$ cat config.mk
export PLATFORM = asap7
export DESIGN_NAME = ysyx22041405_if_id_buf_flat
export DESIGN_NICKNAME = d
export VERILOG_FILES = /design/src/rtl/ysyx22041405_if_id_buf_if.sv /design/src/rtl/ysyx22041405_if_id_buf.sv /design/src/flat_wrapper.sv
export SDC_FILE = /design/constraint.sdc
export NUM_CORES = 1
export LEC_CHECK = 0
export BUFFER_PORTS_ARGS = -buffer_cell BUFx4_ASAP7_75t_R
export CAP_MARGIN = 5
export CORE_MARGIN = 1.5
export CORE_UTILIZATION = 57
export CORNER = BC
export DETAILED_ROUTE_END_ITERATION = 6
export PLACE_DENSITY = 0.82
export SYNTH_ARGS = -nofsm -noshare
export SYNTH_HDL_FRONTEND = slang
export SYNTH_SLANG_ARGS = --single-unit
$ cat constraint.sdc
# times in ps, capacitances in fF
create_clock -name clk -period 405 [get_ports clk]
set_input_delay 81 -clock clk [delete_from_list [all_inputs] [get_ports clk]]
set_output_delay 81 -clock clk [all_outputs]
set_load 0.5 [all_outputs]
$ cat src/rtl/ysyx22041405_if_id_buf_if.sv
// Fetch-to-decode handshake bundle for ysyx22041405_if_id_buf.
// Latency: none, wires only. Backpressure: in_ready toward fetch, out_ready from decode.
// Flush travels with the bundle because it qualifies both sides of the same transfer.
interface ysyx22041405_if_id_buf_if #(
    parameter int WIDTH = 32
);
    logic             in_valid;
    logic             in_ready;
    logic [WIDTH-1:0] in_pc;
    logic [WIDTH-1:0] in_inst;
    logic             out_valid;
    logic             out_ready;
    logic [WIDTH-1:0] out_pc;
    logic [WIDTH-1:0] out_inst;
    logic             flush;

    // Buffer side.
    modport slave (
        input  in_valid, in_pc, in_inst, out_ready, flush,
        output in_ready, out_valid, out_pc, out_inst
    );

    // Fetch/decode side.
    modport master (
        output in_valid, in_pc, in_inst, out_ready, flush,
        input  in_ready, out_valid, out_pc, out_inst
    );
endinterface

$ cat src/rtl/ysyx22041405_if_id_buf.sv
// Two-entry IF/ID skid buffer (head + skid), strict FIFO order, flush drops everything.
// Latency: 1 cycle from accept to out_valid when empty. Backpressure: in_ready is a decoded state flop, no comb path from out_ready.
// Optional decode-stall counter on perf_stall_cnt when IFID_PERF_EN is defined.
module ysyx22041405_if_id_buf #(
    parameter int WIDTH = 32
) (
    input  logic                        clk,
    input  logic                        rst,
    ysyx22041405_if_id_buf_if.slave     bus
`ifdef IFID_PERF_EN
    ,
    output logic [31:0]                 perf_stall_cnt
`endif
);

    // Bit 0 = head occupied, bit 1 = skid occupied, so both flags come straight off flops.
    typedef enum logic [1:0] {
        S_EMPTY = 2'b00,
        S_ONE   = 2'b01,
        S_TWO   = 2'b11
    } state_t;

    state_t           r_state;
    state_t           w_state_nxt;
    logic             w_in_ready;
    logic             w_out_valid;
    logic             w_in_fire;
    logic             w_out_fire;
    logic             w_ld_h_in;
    logic             w_ld_h_s;
    logic             w_ld_s;
    logic [WIDTH-1:0] r_h_pc;
    logic [WIDTH-1:0] r_h_inst;
    logic [WIDTH-1:0] r_s_pc;
    logic [WIDTH-1:0] r_s_inst;

    assign w_in_fire  = bus.in_valid & w_in_ready;
    assign w_out_fire = w_out_valid & bus.out_ready;

    always_ff @(posedge clk or posedge rst) begin
        if (rst) begin
            r_state <= S_EMPTY;
        end else begin
            r_state <= w_state_nxt;
        end
    end

    always_comb begin
        w_state_nxt = r_state;
        w_ld_h_in   = 1'b0;
        w_ld_h_s    = 1'b0;
        w_ld_s      = 1'b0;
        if (bus.flush) begin
            w_state_nxt = S_EMPTY;
        end else begin
            unique case (r_state)
                S_EMPTY: begin
                    if (w_in_fire) begin
                        w_ld_h_in   = 1'b1;
                        w_state_nxt = S_ONE;
                    end
                end
                S_ONE: begin
                    if (w_in_fire && w_out_fire) begin
                        w_ld_h_in   = 1'b1;
                    end else if (w_in_fire) begin
                        w_ld_s      = 1'b1;
                        w_state_nxt = S_TWO;
                    end else if (w_out_fire) begin
                        w_state_nxt = S_EMPTY;
                    end
                end
                S_TWO: begin
                    if (w_out_fire) begin
                        w_ld_h_s    = 1'b1;
                        w_state_nxt = S_ONE;
                    end
                end
                default: w_state_nxt = S_EMPTY;
            endcase
        end
    end

    always_comb begin
        w_in_ready  = ~r_state[1];
        w_out_valid = r_state[0];
    end

    // Payloads are left untouched by flush; only the state forgets them.
    always_ff @(posedge clk or posedge rst) begin
        if (rst) begin
            r_h_pc   <= '0;
            r_h_inst <= '0;
            r_s_pc   <= '0;
            r_s_inst <= '0;
        end else begin
            if (w_ld_h_in) begin
                r_h_pc   <= bus.in_pc;
                r_h_inst <= bus.in_inst;
            end else if (w_ld_h_s) begin
                r_h_pc   <= r_s_pc;
                r_h_inst <= r_s_inst;
            end
            if (w_ld_s) begin
                r_s_pc   <= bus.in_pc;
                r_s_inst <= bus.in_inst;
            end
        end
    end

    assign bus.in_ready  = w_in_ready;
    assign bus.out_valid = w_out_valid;
    assign bus.out_pc    = r_h_pc;
    assign bus.out_inst  = r_h_inst;

`ifdef IFID_PERF_EN
    logic [31:0] r_stall_cnt;

    // Free-running wrap; flush deliberately does not clear it.
    always_ff @(posedge clk or posedge rst) begin
        if (rst) begin
            r_stall_cnt <= '0;
        end else if (w_out_valid && !bus.out_ready) begin
            r_stall_cnt <= r_stall_cnt + 32'd1;
        end
    end

    assign perf_stall_cnt = r_stall_cnt;
`endif

endmodule
$ cat src/flat_wrapper.sv
// flat-port wrapper written by rule: the top's interface ports become plain ports
module ysyx22041405_if_id_buf_flat 
#(
    parameter int WIDTH = 32
)
  (clk, rst, bus_in_valid, bus_in_pc, bus_in_inst, bus_out_ready, bus_flush, bus_in_ready, bus_out_valid, bus_out_pc, bus_out_inst);
  ysyx22041405_if_id_buf_if #(.WIDTH(WIDTH)) bus_i ();
  input  logic clk;
  input  logic rst;
  input wire logic [$bits(bus_i.in_valid)-1:0] bus_in_valid;
  input wire logic [$bits(bus_i.in_pc)-1:0] bus_in_pc;
  input wire logic [$bits(bus_i.in_inst)-1:0] bus_in_inst;
  input wire logic [$bits(bus_i.out_ready)-1:0] bus_out_ready;
  input wire logic [$bits(bus_i.flush)-1:0] bus_flush;
  output wire logic [$bits(bus_i.in_ready)-1:0] bus_in_ready;
  output wire logic [$bits(bus_i.out_valid)-1:0] bus_out_valid;
  output wire logic [$bits(bus_i.out_pc)-1:0] bus_out_pc;
  output wire logic [$bits(bus_i.out_inst)-1:0] bus_out_inst;
  assign bus_i.in_valid = bus_in_valid;
  assign bus_i.in_pc = bus_in_pc;
  assign bus_i.in_inst = bus_in_inst;
  assign bus_i.out_ready = bus_out_ready;
  assign bus_i.flush = bus_flush;
  assign bus_in_ready = bus_i.in_ready;
  assign bus_out_valid = bus_i.out_valid;
  assign bus_out_pc = bus_i.out_pc;
  assign bus_out_inst = bus_i.out_inst;
  ysyx22041405_if_id_buf #(.WIDTH(WIDTH)) u_core (.clk(clk), .rst(rst), .bus(bus_i));
endmodule
# Word-level counts from Yosys, hierarchy flattened
# Index checks and enable logic that the tools add are counted.
dict set report op_classes {
  n_eq_ne 6
  mux 21
  bitwise_logic 3
  n_reduce_logical 4
}
# cell count
set op_table {}
lappend op_table {{two-way mux 32 bit} 4}
lappend op_table {{two-way mux 2 bit} 6}
lappend op_table {{two-way mux 1 bit} 9}
lappend op_table {{inequality test 3 x 2 -> 1 bit, second input constant} 2}
lappend op_table {{case mux 2 bit (3 select lines)} 1}
lappend op_table {{inequality test 4 x 2 -> 1 bit, second input constant} 1}
lappend op_table {{AND reduction 4 bit} 1}
lappend op_table {{inequality test 3 bit, second input constant} 1}
lappend op_table {{AND 1 bit} 2}
lappend op_table {{== test 2 x 1 -> 1 bit, second input constant} 1}
lappend op_table {{== test 2 bit, second input constant} 1}
lappend op_table {{zero test 2 bit} 1}
lappend op_table {{case mux 1 bit (2 select lines)} 1}
lappend op_table {{nonzero test 2 bit} 1}
lappend op_table {{logical AND 1 bit} 1}
lappend op_table {{inverter 1 bit} 1}
dict set report totals {
  ff_bits 130
  out_inout_bits 66
}

# Depth between registers and ports, before layout
# Gate-level depths: netlist (run 1).
dict set report logic_depth {
  depth_word 7
  mapped_depth 6
}

# Worst setup path before layout (run 1)
# Ideal clock, no wire load.
dict set report synth_timing {
  path_kind {input to register}
  startpoint {input bus_out_ready}
  endpoint {register u_core.r_s_inst[31]}
  setup_ps 14.6
  arrival_time_ps 185.9
  required_ps 390.4
  setup_slack_ps 204.5
  cell_stages 6
  path_buffers 2
  path_cell_list {OR2x6 -> OR3x1 -> BUFx6f -> BUFx4f -> NAND2x1 -> OA21x2}
}
dict set report synth_between {
  elab_chain_cells 5
}
# element line
set synth_lines {}
lappend synth_lines {{start: declaration} flat_wrapper.sv:13} ;# input wire logic [$bits(bus_i.out_ready)-1:0] bus_out_ready;
lappend synth_lines {{AND 1 bit} ysyx22041405_if_id_buf.sv:38} ;# assign w_out_fire = w_out_valid & bus.out_ready;
lappend synth_lines {{logical AND 1 bit} ysyx22041405_if_id_buf.sv:64} ;# if (w_in_fire && w_out_fire) begin
lappend synth_lines {{two-way mux 1 bit} ysyx22041405_if_id_buf.sv:64}
lappend synth_lines {{two-way mux 1 bit} ysyx22041405_if_id_buf.sv:56} ;# unique case (r_state)
lappend synth_lines {{two-way mux 1 bit} ysyx22041405_if_id_buf.sv:53} ;# if (bus.flush) begin
lappend synth_lines {{end signal: assignment} ysyx22041405_if_id_buf.sv:106} ;# r_s_inst <= bus.in_inst;
lappend synth_lines {{end: declaration} ysyx22041405_if_id_buf.sv:35} ;# logic [WIDTH-1:0] r_s_inst;
# Every way passes these cells.
# A chain may end at the register's enable or synchronous reset.

# Worst setup path in the final report (run 1)
dict set report layout_timing {
  startpoint {register u_core.r_state[0]}
  endpoint {register u_core.r_s_inst[11]}
}
dict set report layout_between {
  elab_chain_cells 5
  word_cells_on_any_way 6
}
# element line
set layout_lines {}
lappend layout_lines {{start: declaration} ysyx22041405_if_id_buf.sv:23} ;# state_t r_state;
lappend layout_lines {{start signal: assignment} ysyx22041405_if_id_buf.sv:44} ;# r_state <= w_state_nxt;
lappend layout_lines {{AND 1 bit} ysyx22041405_if_id_buf.sv:38}
lappend layout_lines {{logical AND 1 bit} ysyx22041405_if_id_buf.sv:64}
lappend layout_lines {{two-way mux 1 bit} ysyx22041405_if_id_buf.sv:64}
lappend layout_lines {{two-way mux 1 bit *} ysyx22041405_if_id_buf.sv:56}
lappend layout_lines {{two-way mux 1 bit *} ysyx22041405_if_id_buf.sv:53}
# Mark *: on every way between the ends. The rest lies on a longest branch, timed or not.

==> results of run 1 <==
-- kinds of logic (layout without fill, tap and decap cells) --
group,after synthesis,count (layout)
buf+inv,193,313
simple gates,135,135
flops,130,130
other cells,1,130
compound gates,260,260
-- registers in the layout, summed over array words and instances, names as in the netlist --
signal and cells:
u_core.bus.out_pc 32, u_core.r_s_inst 32, u_core.r_state 2, u_core.r_s_pc 32
u_core.bus.out_inst 32
-- Yosys cell counts --
cell type / n / area (sq um)
INVx1: 132 / 5.774
OR4x1: 64 / 6.532
NOR2x1: 3 / 0.2624
BUFx4f: 5 / 0.5832
AO21x1: 53 / 4.636
TIEHIx1: 1 / 0.04374
DFFASRHQNx1: 130 / 49.28
OR2x6: 1 / 0.1750
AO21x2: 13 / 1.327
BUFx3: 12 / 1.050
BUFx2: 31 / 2.260
AOI21x1: 1 / 0.1166
OAI21x1: 1 / 0.1166
OR3x1: 1 / 0.08748
BUFx6f: 13 / 1.895
NAND2x1: 65 / 5.686
OA21x2: 192 / 19.60
AND4x1: 1 / 0.1021
-- final timing paths --
path	cells after the start	start	to	slack, ps
max	5	u_core.r_state[0]	u_core.r_s_inst[11]	141
min reg2reg	2	u_core.r_s_inst[3]	u_core.r_s_inst[3]	48
min in group asynchronous	2	rst	u_core.bus.out_pc[3]	54
max in group asynchronous	3	rst	u_core.r_s_pc[31]	251
min	2	bus_in_pc[28]	u_core.r_s_pc[28]	40
max reg2reg	5	u_core.r_state[0]	u_core.r_s_inst[11]	141
-- power groups by stage --
| stage | clock (W) | sequential [W] | combinational, W |
|---|---|---|---|
| global route | 0.000575 | 0.000652 | 0.000566 |
| global placement | 0 | 0.000653 | 0.000534 |
| floorplan | 0 | 0.000654 | 0.000397 |
| finish | 0.000553 | 0.000647 | 0.000540 |
| CTS | 0.000558 | 0.000647 | 0.000541 |
| detailed placement | 0 | 0.000654 | 0.000538 |
-- metrics by stage --
step           hold slack [ps]  total power [W]  instances
4_1_cts                  38.33         0.001746       1064
5_1_grt                  36.66         0.001792       1064
3_3_place_gp             47.54         0.001187       1033
2_1_floorplan            46.79         0.001050        848
3_5_place_dp             47.64         0.001193       1033
6_report                 40.36         0.001740       1064
-- routing by layer --
metal  global-route usage [%]  vias up
M7                          0        -
M6                          0        0
M5                      3.464        0
M4                      3.274       98
M3                      20.38      602
M1                          -     2708
M2                      23.28     4042
-- cells in the final DEF (no fill, tap or decap), drive strengths merged --
| cell | Yosys | routed |
|---|---|---|
| OAI21 | 1 | 1 |
| OR3 | 1 | 1 |
| DFFASRHQN | 130 | 130 |
| AO21 | 66 | 66 |
| AOI21 | 1 | 1 |
| NAND2 | 65 | 65 |
| TIEHI | 1 | 130 |
| OA21 | 192 | 192 |
| INV | 132 | 133 |
| AND4 | 1 | 1 |
| BUF | 61 | 180 |
| OR4 | 64 | 64 |
| OR2 | 1 | 1 |
| NOR2 | 3 | 3 |
-- final cells by class --
| cell class | instances | share of cell area (%) |
|---|---|---|
| clock inverters | 1 | 0.05919 |
| inverters | 132 | 4.712 |
| repair buffers | 150 | 12.48 |
| multi-input cells | 395 | 31.41 |
| tie cells | 130 | 4.617 |
| well taps | 96 | 2.273 |
| clock buffers | 30 | 4.439 |
| flip-flops and latches | 130 | 40.01 |
==> flow_metrics.py, run 1 <==
metrics = {
    "floorplanning": {
        "io_pins": 135,
        "rows": 48,
        "initial_utilization_pct": 58.28,
        "dieArea_sq_um": 262.9,
        "die_w_um": 16.21,
        "die_height_um": 16.21,
        "core-area_sq_um": 170.8,
    },
    "detailed_routing": {
        "route.top_layer_used": "M5",
        "drt-initial-drc-count": 242,
        "num_vias": 7450,
        "wl_m4_um": 273,
        "wl_m2_um": 769,
        "first_pass_iters": 4,
        "drc_errors": 0,
        "m3WireLength_um": 1060,
        "vias_per_cell": 7.002,
        "ant_nets": 0,
        "routed_wl_um": 2204,
        "wl_per_cell_um": 2.071,
    },
    "cts": {
        "cts_buffers": 17,
        "root_buffer": "BUFx4",
        "htreeDepth": 4,
        "cts.clk_slew.worst_paths_ps": 11,
        "ctsResizeCount": 0,
        "cts_tree": "done",
        "cts_buffer_depth": 2,
        "cts_num_sinks": 130,
        "insertion_delay_ps": 61,
        "cts_hold_buf": 0,
        "post-cts-setup-buffer-count": 0,
    },
    "global_routing": {
        "track_usage_pct": 10.27,
        "grt_max_degree": 66,
        "grt_pass1_wl_um": 3518,
        "overflow": 0,
        "grt_pass1_vias": 6864,
    },
    "critical_path": {
        "path_cells": "OR2x6, OR3x4, BUFx6f, NAND2x1, OA21x2",
        "critPathBufInv": 1,
        "critical-path-max-stage-delay_ps": 57,
        "cp_max_fo": 55,
        "required_ps": 451,
        "cpMaxStageDelayCell": "OR3x4",
        "path_delay_family": "simple AND/OR/NAND/NOR gates",
        "startpoint_type": "flip-flop",
        "crit_type": "flip-flop to flip-flop",
        "arrival_ps": 310,
        "end_kind": "flip-flop",
    },
    "pwr": {
        "p_sw_share_pct": 25.96,
        "p_int_w": 0.001288,
        "ir_drop_uv": 4440,
        "comb_power_share_pct": 31.0,
        "p_seq_share_pct": 37.2,
        "p_leak_nw": 62.70,
        "switchingPower_w": 0.0004517,
        "power_density_nw_per_um2": 14130,
        "p_clk_share_pct": 31.8,
    },
    "placed_design": {
        "placed_area_sq_um": 117.6,
        "place_congestion": 0.5494,
        "io_buffer_count": 134,
        "dp_slack_ps": 123.0,
        "dp_hpwl_um": 1468,
    },
    "synthesis": {
        "ys_seq_elements": 130,
        "netlist_instances": 719,
        "seq_area_frac_synth_pct": 49.52,
        "synth_area_per_cell_sq_um": 0.1384,
        "synth_xor_area_share_pct": 0,
        "synthSimpleGateAreaFrac_pct": 12.91,
        "netlist_area_sq_um": 99.52,
        "ys_warn_count": 1,
        "synth_comb_area_leader": "compound AO/OA/AOI/OAI gates",
        "ys_types": 18,
        "synth_compound_area_share_pct": 25.92,
        "synthAdderAreaFrac_pct": 0,
    },
    "sta": {
        "layout_min_cycle_time_ps": 264.4,
        "drv_slew": 0,
        "tightest_slew_ps": 151.8,
        "setup_violations": 0,
        "slew_headroom_pct": 52.57,
        "max_freq_mhz": 3781,
        "fin_skew_ps": 3.268,
        "finalSetupTns_ps": 0,
        "finalHoldViolCount": 0,
        "rsz0062_at_grt": "no",
        "finalCritPeriodShare_pct": 65.30,
        "setup_slack_ps": 140.6,
    },
    "finish": {
        "area_delta_synth_final_pct": 23.75,
        "drive_above_1_share_pct": 40.19,
        "num_antenna_cells": 0,
        "final_area_sq_um": 123.2,
        "final-seq-area_sq_um": 49.28,
        "nFillCells": 870,
        "fin_nets": 1025,
        "multi_input_area_sq_um": 38.68,
        "final_util_pct": 72.12,
    },
    "worst_hold_path": {
        "hold_path_class": "primary input to flip-flop",
    },
    "job": {
        "maxCapViolations": 0,
    },
    "outcome": {
        "outcome": "finished clean",
    },
}
No activity file was read; power rests on OpenSTA's default activity.
==> run 2: changes to the inputs <==
--- a/config.mk
+++ b/config.mk
@@ -8,10 +8,10 @@
 export BUFFER_PORTS_ARGS = -buffer_cell BUFx4_ASAP7_75t_R
 export CAP_MARGIN = 5
 export CORE_MARGIN = 1.5
-export CORE_UTILIZATION = 57
+export CORE_UTILIZATION = 52
 export CORNER = BC
 export DETAILED_ROUTE_END_ITERATION = 6
-export PLACE_DENSITY = 0.82
+export PLACE_DENSITY = 0.79
 export SYNTH_ARGS = -nofsm -noshare
 export SYNTH_HDL_FRONTEND = slang
 export SYNTH_SLANG_ARGS = --single-unit
==> constraint.sdc (replaced) <==
# times in ps, capacitances in fF
create_clock -name clk -period 230 [get_ports clk]
set_input_delay 46 -clock clk [delete_from_list [all_inputs] [get_ports clk]]
set_output_delay 46 -clock clk [all_outputs]
set_load 0.5 [all_outputs]
==> run 2 against run 1 <==
Net effect:
- combinational power is 76% higher
- fmax grew 25%
- highest routed layer unchanged
- clock power up 67%
- non-clock buffer count is 10 higher
- wire length fell by 1.8%
- global-route usage is 0.95 points lower
- via count about the same
- flip-flop and latch count is the same
- clock skew up 0.69 ps
- sequential share of layout area down 0.37 points
==> flow_metrics.py, run 2 (same netlist as run 1, synthesis figures left out) <==
metrics = {
    "floorplanning": {
        "rows": 50,
        "core-area_sq_um": 185.9,
        "initial_utilization_pct": 53.54,
        "io_pins": 135,
        "die_height_um": 16.83,
        "die_w_um": 16.83,
        "dieArea_sq_um": 283.4,
    },
    "global_routing": {
        "grt_pass1_wl_um": 3435,
        "grt_pass1_vias": 6805,
        "overflow": 0,
        "track_usage_pct": 9.316,
        "grt_max_degree": 66,
    },
    "sta": {
        "finalSetupTns_ps": 0,
        "fin_hold_ws_ps": 3.134,
        "setup_violations": 0,
        "finalHoldViolCount": 0,
        "drv_slew": 0,
        "max_freq_mhz": 4731,
        "fin_skew_ps": 3.956,
        "slew_headroom_pct": 66.52,
        "tightest_slew_ps": 107.1,
        "layout_min_cycle_time_ps": 211.4,
        "rsz0062_at_grt": "no",
        "finalCritPeriodShare_pct": 91.90,
    },
    "cts": {
        "cts_buffers": 17,
        "ctsResizeCount": 0,
        "cts_buffer_depth": 2,
        "cts.clk_slew.worst_paths_ps": 12,
        "root_buffer": "BUFx4",
        "post-cts-setup-buffer-count": 0,
        "cts_num_sinks": 130,
        "insertion_delay_ps": 62,
        "cts_tree": "done",
        "htreeDepth": 4,
    },
    "pwr": {
        "p_clk_share_pct": 30.7,
        "power_density_nw_per_um2": 24240,
        "p_leak_nw": 63.99,
        "p_sw_share_pct": 27.69,
        "comb_power_share_pct": 31.6,
        "p_int_w": 0.002179,
        "ir_drop_uv": 7458,
        "p_seq_share_pct": 37.8,
        "switchingPower_w": 0.0008345,
    },
    "placed_design": {
        "io_buffer_count": 134,
        "place_congestion": 0.5193,
        "dp_hpwl_um": 1464,
    },
    "finish": {
        "num_antenna_cells": 0,
        "final_util_pct": 66.86,
        "layout_commonest_cell": "OA21x2",
        "area_delta_synth_final_pct": 24.89,
        "drive_above_1_share_pct": 40.96,
        "fin_nets": 1035,
        "nFillCells": 983,
        "final_cell_mix": "192 x OA21x2, 135 x BUFx4, 131 x INVx1, 130 x DFFASRHQNx1, 130 x TIEHIx1",
    },
    "detailed_routing": {
        "drc_errors": 0,
        "num_vias": 7455,
        "routed_wl_um": 2165,
        "first_pass_iters": 4,
        "vias_per_cell": 6.909,
        "ant_nets": 0,
        "drt-initial-drc-count": 205,
        "wl_per_cell_um": 2.006,
    },
    "outcome": {
        "outcome": "finished clean",
    },
    "critical_path": {
        "cp_max_fo": 28,
        "end_kind": "flip-flop",
        "required_ps": 276,
        "crit_type": "flip-flop to flip-flop",
        "startpoint_type": "flip-flop",
        "arrival_ps": 258,
    },
    "worst_hold_path": {
        "hold_path_class": "primary input to flip-flop",
    },
    "job": {
        "maxCapViolations": 0,
    },
}
[run 2: cell count changes in the layout (fill, tap and decap cells not counted), sizes merged]
cell  delta
INV      +9
BUF      +2
[run 2: what timing repair did]
action                                 4_1_cts  5_1_grt
setup endpoints to repair                    0        0
endpoints found under the hold margin        0        6
hold buffers                                 0        1
[run 2: metrics by stage]
step	cells	instance area [sq um]	worst slack, ps	total power [W]
floorplan	848	105.2	54.96	0.001844
global placement	1046	119.0	20.21	0.002094
detailed placement	1046	119.0	17.92	0.002103
CTS	1078	124.2	22.96	0.003024
global route	1079	124.3	14.03	0.003101
finish	1079	124.3	18.64	0.003013
[run 2: path summary, 6_finish.rpt]
kind / from / endpoint / slack [ps] / cells past startpoint
max in group asynchronous: rst / u_core.bus.out_inst[28] / 139 / 4
worst min register to register: u_core.r_s_inst[29] / u_core.r_s_inst[29] / 48 / 2
min in group asynchronous: rst / u_core.bus.out_pc[16] / 9 / 3
worst max-delay path: u_core.r_state[0] / u_core.r_s_pc[21] / 19 / 5
worst max register to register: u_core.r_state[0] / u_core.r_s_pc[21] / 19 / 5
worst min-delay path: bus_in_inst[17] / u_core.r_s_inst[17] / 3 / 2
[run 2: worst max-delay path, stage by stage, from the launching register on]
cell         delay [ps]
DFFASRHQNx1          52
OR2x6                27
OR3x4                47
BUFx6f               31
NAND2x1              13
OA21x2               17
[run 2: power by group through the flow]
stage          logic (W)  registers (W)  clock network, W
2_1_floorplan   0.000699        0.00115                 0
3_3_place_gp    0.000942        0.00115                 0
3_5_place_dp    0.000952        0.00115                 0
4_1_cts         0.000955        0.00114          0.000931
5_1_grt         0.000996        0.00115          0.000959
6_report        0.000951        0.00114          0.000925
[run 2: cell type report]
cell class	instances	area, sq um	share of cell area, %
inverter	132	5.803	4.669
sequential	130	49.28	39.65
multi-input combinational	395	38.74	31.17
clock inverter	10	0.8748	0.7038
clock buffer	22	4.359	3.507
tap	100	2.916	2.346
timing repair buffer	160	16.64	13.38
tie	130	5.686	4.575
[run 2: metal layers]
| metal | vias up | part of all wire (%) | routed length, um | global-route usage (%) |
|---|---|---|---|---|
| M5 | 0 | 3.4 | 74 | 2.523 |
| M7 | - | 0 | 0 | 0 |
| M2 | 4049 | 36 | 785 | 21.35 |
| M4 | 90 | 12 | 261 | 3.159 |
| M3 | 587 | 48 | 1044 | 18.52 |
| M6 | 0 | 0 | 0 | 0 |
| M1 | 2729 | - | - | - |
==> run 3: changes to the inputs <==
--- a/config.mk
+++ b/config.mk
@@ -7,11 +7,13 @@
 export LEC_CHECK = 0
 export BUFFER_PORTS_ARGS = -buffer_cell BUFx4_ASAP7_75t_R
 export CAP_MARGIN = 5
+export CELL_PAD_IN_SITES_DETAIL_PLACEMENT = 0
+export CELL_PAD_IN_SITES_GLOBAL_PLACEMENT = 1
 export CORE_MARGIN = 1.5
-export CORE_UTILIZATION = 52
+export CORE_UTILIZATION = 41
 export CORNER = BC
 export DETAILED_ROUTE_END_ITERATION = 6
-export PLACE_DENSITY = 0.79
+export PLACE_DENSITY = 0.78
 export SYNTH_ARGS = -nofsm -noshare
 export SYNTH_HDL_FRONTEND = slang
 export SYNTH_SLANG_ARGS = --single-unit
==> run 3 against run 2 <==
Net effect:
- clock skew up 0.19 ps
- global-route usage fell by 1.2 points
- critical path depth unchanged
- register-to-register slack improved by 2 ps
- total power shrank 0.61%
- cell count increased by 2.0%
- wire length grew 5.7%
- critical endpoint is now u_core.r_s_pc[12]
- highest routed layer unchanged
==> flow_metrics.py, run 3 (same netlist as run 1, synthesis figures left out) <==
metrics = {
    "outcome": {
        "outcome": "finished clean",
    },
    "cts": {
        "root_buffer": "BUFx4",
        "cts_buffer_depth": 2,
        "cts_buffers": 17,
        "cts_num_sinks": 130,
        "htreeDepth": 4,
        "post-cts-setup-buffer-count": 0,
        "cts_tree": "done",
        "ctsResizeCount": 0,
        "cts_hold_buf": 0,
        "cts.clk_slew.worst_paths_ps": 13,
        "insertion_delay_ps": 62,
    },
    "critical_path": {
        "cp_max_fo": 20,
        "arrival_ps": 256,
        "path_cells": "OR2x6, OR3x4, BUFx6f, NAND2x1, OA21x2",
        "r2r_end": "u_core.r_s_pc[12]",
        "r2r_slack_ps": 20,
        "timing.rr.start": "u_core.r_state[0]",
        "crit_type": "flip-flop to flip-flop",
        "critical-path-max-stage-delay_ps": 52,
        "end_kind": "flip-flop",
        "rr_worst_depth": 5,
        "path_delay_family": "simple AND/OR/NAND/NOR gates",
        "startpoint_type": "flip-flop",
        "required_ps": 277,
        "critPathBufInv": 1,
        "cpMaxStageDelayCell": "DFFASRHQNx1",
    },
    "sta": {
        "drv_slew": 0,
        "finalCritPeriodShare_pct": 91.23,
        "finalSetupTns_ps": 0,
        "layout_min_cycle_time_ps": 209.8,
        "setup_slack_ps": 20.18,
        "finalHoldViolCount": 0,
        "tightest_slew_ps": 96.66,
        "setup_violations": 0,
        "max_freq_mhz": 4766,
        "rsz0062_at_grt": "no",
        "fin_skew_ps": 4.146,
        "slew_headroom_pct": 69.79,
    },
    "floorplanning": {
        "io_pins": 135,
        "die_height_um": 18.58,
        "dieArea_sq_um": 345.2,
        "core-area_sq_um": 239.3,
        "rows": 57,
        "initial_utilization_pct": 41.58,
        "die_w_um": 18.58,
    },
    "finish": {
        "nFillCells": 1309,
        "layout_commonest_cell": "OA21x2",
        "fin_nets": 1043,
        "drive_above_1_share_pct": 41.54,
        "num_antenna_cells": 0,
        "final_util_pct": 52.33,
        "final-seq-area_sq_um": 49.28,
        "multi_input_area_sq_um": 38.75,
        "final_cell_mix": "192 x OA21x2, 135 x BUFx4, 131 x INVx1, 130 x DFFASRHQNx1, 130 x TIEHIx1",
        "area_delta_synth_final_pct": 25.86,
        "final_area_sq_um": 125.3,
    },
    "detailed_routing": {
        "drc_errors": 0,
        "ant_nets": 0,
        "routed_wl_um": 2289,
        "drt-initial-drc-count": 105,
        "num_vias": 7294,
        "vias_per_cell": 6.625,
        "first_pass_iters": 3,
        "wl_per_cell_um": 2.079,
    },
    "job": {
        "maxCapViolations": 0,
    },
    "pwr": {
        "p_seq_share_pct": 37.9,
        "switchingPower_w": 0.0008375,
        "comb_power_share_pct": 31.8,
        "p_clk_share_pct": 30.3,
        "ir_drop_uv": 5870,
        "power_density_nw_per_um2": 23910,
        "total_power_w": 0.002995,
        "p_sw_share_pct": 27.96,
        "p_leak_nw": 64.47,
        "p_int_w": 0.002158,
    },
    "global_routing": {
        "grt_pass1_wl_um": 3581,
        "grt_max_degree": 66,
        "grt_pass1_vias": 6694,
        "track_usage_pct": 8.074,
        "overflow": 0,
    },
    "placed_design": {
        "dp_slack_ps": 20.39,
        "placed_area_sq_um": 119.5,
        "place_congestion": 0.5478,
        "dp_hpwl_um": 1524,
        "io_buffer_count": 134,
    },
    "worst_hold_path": {
        "hold_path_class": "primary input to async pin",
    },
}
-- run 3: worst max-delay path by stage --
stage / start / slack [ps] / cells after the start / to
final: u_core.r_state[0] / 20 / 5 / u_core.r_s_pc[12]
after global routing: u_core.r_state[0] / 16 / 5 / u_core.r_s_pc[14]
after CTS: u_core.r_state[0] / 25 / 5 / u_core.r_s_pc[20]
after detailed placement: bus_out_ready / 20 / 6 / u_core.r_s_pc[20]
after global placement: bus_out_ready / 21 / 6 / u_core.r_s_pc[16]
after floorplan: u_core.r_state[0] / 55 / 6 / u_core.r_s_inst[31]
-- run 3: worst register-to-register path: stages, from the launching register on --
cell,delay (ps)
DFFASRHQNx1,52
OR2x6,27
OR3x4,48
BUFx6f,35
NAND2x1,16
OA21x2,16
-- run 3: layout make-up --
class | instances | share of cell area (%)
clock inverters | 10 | 0.6984
multi-input cells | 395 | 30.94
tie cells | 130 | 4.540
repair buffers | 168 | 13.84
flip-flops and latches | 130 | 39.34
well taps | 114 | 2.654
inverters | 132 | 4.633
clock buffers | 22 | 3.352
-- run 3: per-stage QoR --
stage | cells | hold WS, ps
2_1_floorplan | 848 | 46.79
5_1_grt | 1101 | 0.08080
4_1_cts | 1092 | 1.592
3_5_place_dp | 1060 | 47.86
3_3_place_gp | 1060 | 47.73
6_report | 1101 | 1.907
-- run 3: per-layer routing --
| metal | wire [um] | share of wire, % | GRT usage [%] | up-vias |
|---|---|---|---|---|
| M7 | 0 | 0 | 0 | - |
| M1 | - | - | - | 2745 |
| M2 | 912 | 40 | 19.02 | 4054 |
| M6 | 0 | 0 | 0 | 0 |
| M5 | 89 | 3.9 | 2.535 | 0 |
| M4 | 215 | 9.4 | 2.777 | 89 |
| M3 | 1072 | 47 | 15.39 | 406 |
-- run 3: power groups by stage --
stage                     registers (W)  logic (W)  clock network, W
after floorplan                 0.00115   0.000699                 0
final                           0.00114   0.000952          0.000907
after detailed placement        0.00115   0.000954                 0
after global routing            0.00115    0.00100          0.000948
after global placement          0.00115   0.000949                 0
after CTS                       0.00114   0.000956          0.000916
